File: src/rtl/fir_pkg.sv
// Shared FIR definitions: scheduler state encoding, default sizes and a clog2 helper.
// Also used by the direct-form filter, so the defaults live here.
package fir_pkg;

  localparam int unsigned FirN  = 16;
  localparam int unsigned FirDw = 16;

  typedef enum logic {
    StIdle,
    StMac
  } fir_state_e;

  function automatic int unsigned fir_clog2(input int unsigned v);
    int unsigned r = 0;
    for (int unsigned i = 0; i < 32; i++) begin
      if ((33'd1 << i) < 33'(v)) r = i + 1;
    end
    return r;
  endfunction

endpackage

File: src/rtl/fir_mac_unit.sv
// Shared signed multiply-accumulate: DW x DW product sign-extended into an ACC_W accumulator.
// o_sum exposes acc + product so the caller can capture the final tap without an extra cycle.
module fir_mac_unit
  import fir_pkg::*;
#(
  parameter int unsigned DW    = FirDw,
  parameter int unsigned ACC_W = 2 * FirDw + 4
) (
  input  logic                    i_clk,
  input  logic                    i_rst,
  input  logic                    i_clr,
  input  logic                    i_en,
  input  logic signed [DW-1:0]    i_a,
  input  logic signed [DW-1:0]    i_b,
  output logic signed [ACC_W-1:0] o_acc,
  output logic signed [ACC_W-1:0] o_sum
);

  logic signed [2*DW-1:0]  w_prod;
  logic signed [ACC_W-1:0] w_prod_ext;
  logic signed [ACC_W-1:0] r_acc;

  assign w_prod     = (2 * DW)'(i_a) * (2 * DW)'(i_b);
  assign w_prod_ext = {{(ACC_W - 2 * DW){w_prod[2*DW-1]}}, w_prod};
  assign o_sum      = r_acc + w_prod_ext;
  assign o_acc      = r_acc;

  always_ff @(posedge i_clk) begin
    if (i_rst || i_clr) begin
      r_acc <= '0;
    end else if (i_en) begin
      r_acc <= o_sum;
    end
  end

endmodule

File: src/rtl/fir_serial_mac_sched.sv
// Time-multiplexed FIR controller: one shared MAC sequenced over N taps per accepted sample.
// Owns the coefficient RAM and the circular sample history.
module fir_serial_mac_sched
  import fir_pkg::*;
#(
  parameter  int unsigned N     = FirN,
  parameter  int unsigned DW    = FirDw,
  localparam int unsigned AW    = fir_clog2(N),
  localparam int unsigned ACC_W = 2 * DW + AW
) (
  input  logic                    i_clk,
  input  logic                    i_rst,
  input  logic                    i_coeff_wr,
  input  logic [AW-1:0]           i_coeff_addr,
  input  logic signed [DW-1:0]    i_coeff_in,
  input  logic                    i_x_valid,
  input  logic signed [DW-1:0]    i_x_in,
  output logic                    o_x_ready,
  output logic                    o_y_valid,
  output logic signed [ACC_W-1:0] o_y_out,
  output logic                    o_busy
);

  fir_state_e              r_state;
  logic [AW-1:0]           r_wptr;
  logic [AW-1:0]           r_rd;
  logic [AW-1:0]           r_k;
  logic signed [DW-1:0]    r_hist  [N];
  logic signed [DW-1:0]    r_coeff [N];
  logic signed [ACC_W-1:0] r_y_out;
  logic                    r_y_valid;

  logic                    w_accept;
  logic                    w_last;
  logic                    w_addr_ok;
  logic signed [ACC_W-1:0] w_acc;
  logic signed [ACC_W-1:0] w_sum;

  // coeff_wr wins over a sample offered in the same cycle
  assign o_x_ready = (r_state == StIdle) && !i_coeff_wr;
  assign w_accept  = o_x_ready && i_x_valid;
  assign w_last    = (r_k == AW'(N - 1));
  assign w_addr_ok = (32'(i_coeff_addr) < N);
  assign o_busy    = (r_state == StMac);
  assign o_y_out   = r_y_out;
  assign o_y_valid = r_y_valid;

  fir_mac_unit #(
    .DW    (DW),
    .ACC_W (ACC_W)
  ) u_mac (
    .i_clk (i_clk),
    .i_rst (i_rst),
    .i_clr (w_accept),
    .i_en  (r_state == StMac),
    .i_a   (r_hist[r_rd]),
    .i_b   (r_coeff[r_k]),
    .o_acc (w_acc),
    .o_sum (w_sum)
  );

  always_ff @(posedge i_clk) begin
    if (i_rst) begin
      r_state   <= StIdle;
      r_wptr    <= '0;
      r_rd      <= '0;
      r_k       <= '0;
      r_y_out   <= '0;
      r_y_valid <= 1'b0;
      for (int i = 0; i < N; i++) begin
        r_hist[i]  <= '0;
        r_coeff[i] <= '0;
      end
    end else begin
      r_y_valid <= 1'b0;
      unique case (r_state)
        StIdle: begin
          if (i_coeff_wr) begin
            if (w_addr_ok) r_coeff[i_coeff_addr] <= i_coeff_in;
          end else if (i_x_valid) begin
            r_hist[r_wptr] <= i_x_in;
            r_rd           <= r_wptr;
            r_k            <= '0;
            r_state        <= StMac;
          end
        end
        StMac: begin
          // Walk the history backwards from the newest sample, wrapping modulo N
          r_rd <= (r_rd == '0) ? AW'(N - 1) : r_rd - AW'(1);
          r_k  <= r_k + AW'(1);
          if (w_last) begin
            r_y_out   <= w_sum;
            r_y_valid <= 1'b1;
            r_wptr    <= (r_wptr == AW'(N - 1)) ? '0 : r_wptr + AW'(1);
            r_state   <= StIdle;
          end
        end
        default: r_state <= StIdle;
      endcase
    end
  end

endmodule

File: config.mk
export PLATFORM = ihp-sg13g2
export DESIGN_NAME = fir_serial_mac_sched
export DESIGN_NICKNAME = d
export VERILOG_FILES = /design/src/rtl/fir_pkg.sv /design/src/rtl/fir_mac_unit.sv /design/src/rtl/fir_serial_mac_sched.sv
export SDC_FILE = /design/constraint.sdc
export NUM_CORES = 2
export LEC_CHECK = 0
export ABC_AREA = 0
export BUFFER_PORTS_ARGS = -buffer_cell sg13g2_buf_2
export CORE_MARGIN = 20
export CORE_UTILIZATION = 30
export CTS_CLUSTER_DIAMETER = 200
export CTS_CLUSTER_SIZE = 5
export DETAILED_ROUTE_END_ITERATION = 16
export PLACE_DENSITY = 0.5
export RECOVER_POWER = 50
export SYNTH_ARGS = -nofsm -noshare
export SYNTH_HDL_FRONTEND = slang
export SYNTH_SLANG_ARGS = --single-unit
export TNS_END_PERCENT = 10
File: constraint.sdc
create_clock -name i_clk -period 11.1 [get_ports i_clk]
set_clock_uncertainty 0.2 [all_clocks]
set_input_delay 0.555 -clock i_clk [delete_from_list [all_inputs] [get_ports i_clk]]
set_output_delay 0.555 -clock i_clk [all_outputs]
set_load 0.02 [all_outputs]
==> run_results.csv <==
group,metric,value,unit
outcome,status,"finished, violations left",
outcome,violations,"fanout limit",
placement,dpl_cell_area,88900,sq um
layout,fillers,18800,
global_route,grt_pass1_vias,42200,
timing,setup_viol,0,
global_route,grt_pass1_wl,318000,microns
routing,drc,0,
placement,hpwl,173000,microns
timing,holdWs,0.0896,ns
floorplan,rows,141,
routing,routed_wl,217000,microns
timing,fin_setup_tns,0,ns
global_route,track_usage,8.13,%
floorplan,core,287000,sq um
routing,drtAntennaViolNets,0,
layout,drive_above_1_share,3.68,%
timing,rsz0062_at_grt,"false",
yosys,synthesis.area,87200,sq um
routing,dr.pass1.iters,5,
yosys,ys_ff_latch,606,
power_and_ir_drop,ir_drop,4.92,mV
floorplan,die_x,579,microns
timing,drv_fanout,1,
power_and_ir_drop,leakagePower,12300,nW
floorplan,ios,79,
worst_setup_path,crit_family,"compound AO/OA/AOI/OAI gates",
yosys,ys_types,39,
global_route,grt_max_degree,17,
routing,post_drt_wl_per_cell,32.1,microns
layout,final_cell_mix,"nand2_1 (1165), o21ai_1 (692), dfrbpq_1 (606), tiehi (606), buf_1 (600)",
yosys,seq_area_frac_synth,34.0,%
layout,fin_nets,6800,
clock_tree,numClockSinks,606,
timing,fin_crit,8.37,ns
worst_setup_path,crit_required,11.21,ns
clock_tree,cts-buffers-inserted,173,
clock_tree,cts.path.max_buffers,4,
global_route,grt_antenna_before_repair,2,
worst_setup_path,cp_max_fo,8,
timing,hold_viol_final,0,
placement,dp.cells,6556,
clock_tree,cts_resized,0,
yosys,synthFlopType,"dfrbpq_1",
worst_setup_path,worstPathArrival,8.48,ns
layout,stdcell_count,6768,
worst_setup_path,critPathMaxStageDelay,0.56,ns
hold_path,min_path_type,"reg -> reg",
clock_tree,cts_tree,"built",
layout,finalInstanceArea,97500,sq um
timing,tightestPinTransition,1.39,ns
floorplan,tap_cells,0,
routing,drt_iter0_markers,2502,
worst_setup_path,path_class,"reg -> reg",
layout,final_util,33.9,%
clock_tree,clock_latency,0.45,ns
yosys,synth_cells,6086,
worst_setup_path,crit_top_cell,"xnor2_1",
floorplan,die_h,579,microns
yosys,avgSynthCellArea,14.3,sq um
worst_setup_path,crit_path_end_kind,"register",
clock_tree,clockRootBuffer,"buf_16",
layout,layout.area.seq,29700,sq um
routing,via_per_inst,6.36,
worst_setup_path,cp_num_buf_inv,3,
layout,num_antenna_cells,0,
flow_run,cap_violations,0,
timing,drv_slew,0,
layout,syn_to_final_growth,11.8,%
floorplan,initial_utilization,30.4,%
timing,slew_headroom,44.7,%
global_route,grt_overflow,0,
placement,io_buffers,78,
worst_setup_path,slowest_stage,"a22oi_1",
clock_tree,cts_htree_levels,5,
layout,multi_input_area,49700,sq um
timing,fmax,120,MHz
clock_tree,clk_pin_slew_worst_paths,0.02,ns
timing,timing.final.crit_share,75.4,%
layout,layout_commonest_cell,"nand2_1",
worst_setup_path,start_kind,"register",
placement,gp_congestion,0.500,
floorplan,dieArea,335000,sq um
routing,vias,43000,
power_and_ir_drop,power.density,68.2,nW/um^2
yosys,yosysWarningCount,1,
## power by group
part,total (mW),switching (mW),internal [mW]
registers,3.00,0.0101,2.99
logic,0.376,0.241,0.134
clock network,3.28,0.926,2.34
## state kept, by name, summed over array words and instances (netlist names), named ones only
register     cells
o_y_out         36
r_wptr           4
r_rd             4
r_hist         256
u_mac.o_acc     36
o_y_valid        1
o_busy           1
r_k              4
r_coeff        256
## layer usage
metal   vias up  global-route usage (%)  wire, microns
Metal5        -                  0.0170            296
Metal4       29                   0.210           7670
Metal3     1073                    13.8          99900
Metal2    20000                    18.9         109000
Metal1    21900                       -              -
## worst reg2reg max path, delay by kind of cell, from the launching register on
kind                      cells  stage delay, ns
AOI/OAI and AO/OA            14            2.62
xor gates and xnor gates      9            2.52
buffers and inverters         3            1.07
DFF                           1            0.30
muxes                         1            0.33
and+or+nand+nor               6            1.23
## cell usage after synthesis (16+ instances only)
library cell	n	area (sq um)
and3_1	23	292
dfrbpq_1	606	29700
buf_8	48	1130
nand2_1	1165	8460
mux2_1	173	3140
xor2_1	143	2080
a21oi_1	311	2820
nor2_1	422	3060
nand4_1	63	686
nor2b_1	219	1990
o21ai_1	692	6280
nor3_1	70	635
nand3_1	116	1050
mux4_1	136	5180
xnor2_1	426	6180
or3_1	41	521
buf_2	102	925
a22oi_1	162	1760
a21o_1	113	1440
buf_1	538	3900
nand2b_1	61	553
inv_1	75	408
nor4_1	16	174
and2_1	79	717
or2_1	40	363
a221oi_1	92	1340
buf_4	78	1130
## final cells by class
cell class,count,area share [%]
multi-input combinational,4629,50.9
inverter,76,0.426
tie,606,4.51
timing repair buffer,668,5.32
clock buffer,181,8.33
sequential,606,30.5
clock inverter,2,0.0112
## logic make-up (layout without fill, tap and decap cells)
group                  Yosys count  in the layout  synth area share, %
other                            1            606              0.00832
AND/OR/NAND/NOR               2372           2372                 22.1
multiplexers                   309            309                 9.54
XOR/XNOR                       569            569                 9.47
buffers and inverters          850            927                 9.03
flip-flops                     606            606                 34.0
AO/OA/AOI/OAI                 1379           1379                 15.8
## timing repair
item / CTS / global route
endpoints found under the hold margin: 16 / 56
setup buffers: 0 / 0
hold buffers: 11 / 18
## metrics by stage
step           worst slack [ns]  power (mW)
6_report                   2.73        6.65
4_1_cts                    2.76        6.66
2_1_floorplan              6.15        3.30
3_5_place_dp               2.75        3.38
3_3_place_gp               2.82        3.38
5_1_grt                    2.08        6.83
## worst paths after layout
kind	startpoint	to	slack [ns]	cells after the start
setup reg to reg	register	u_mac.o_acc[35]	2.73	33
hold / removal	r_coeff[6][3]	r_coeff[6][3]	0.09	2
hold reg to reg	r_coeff[6][3]	r_coeff[6][3]	0.09	2
setup / recovery	register	u_mac.o_acc[35]	2.73	33
Power figures use the tool's default switching activity.
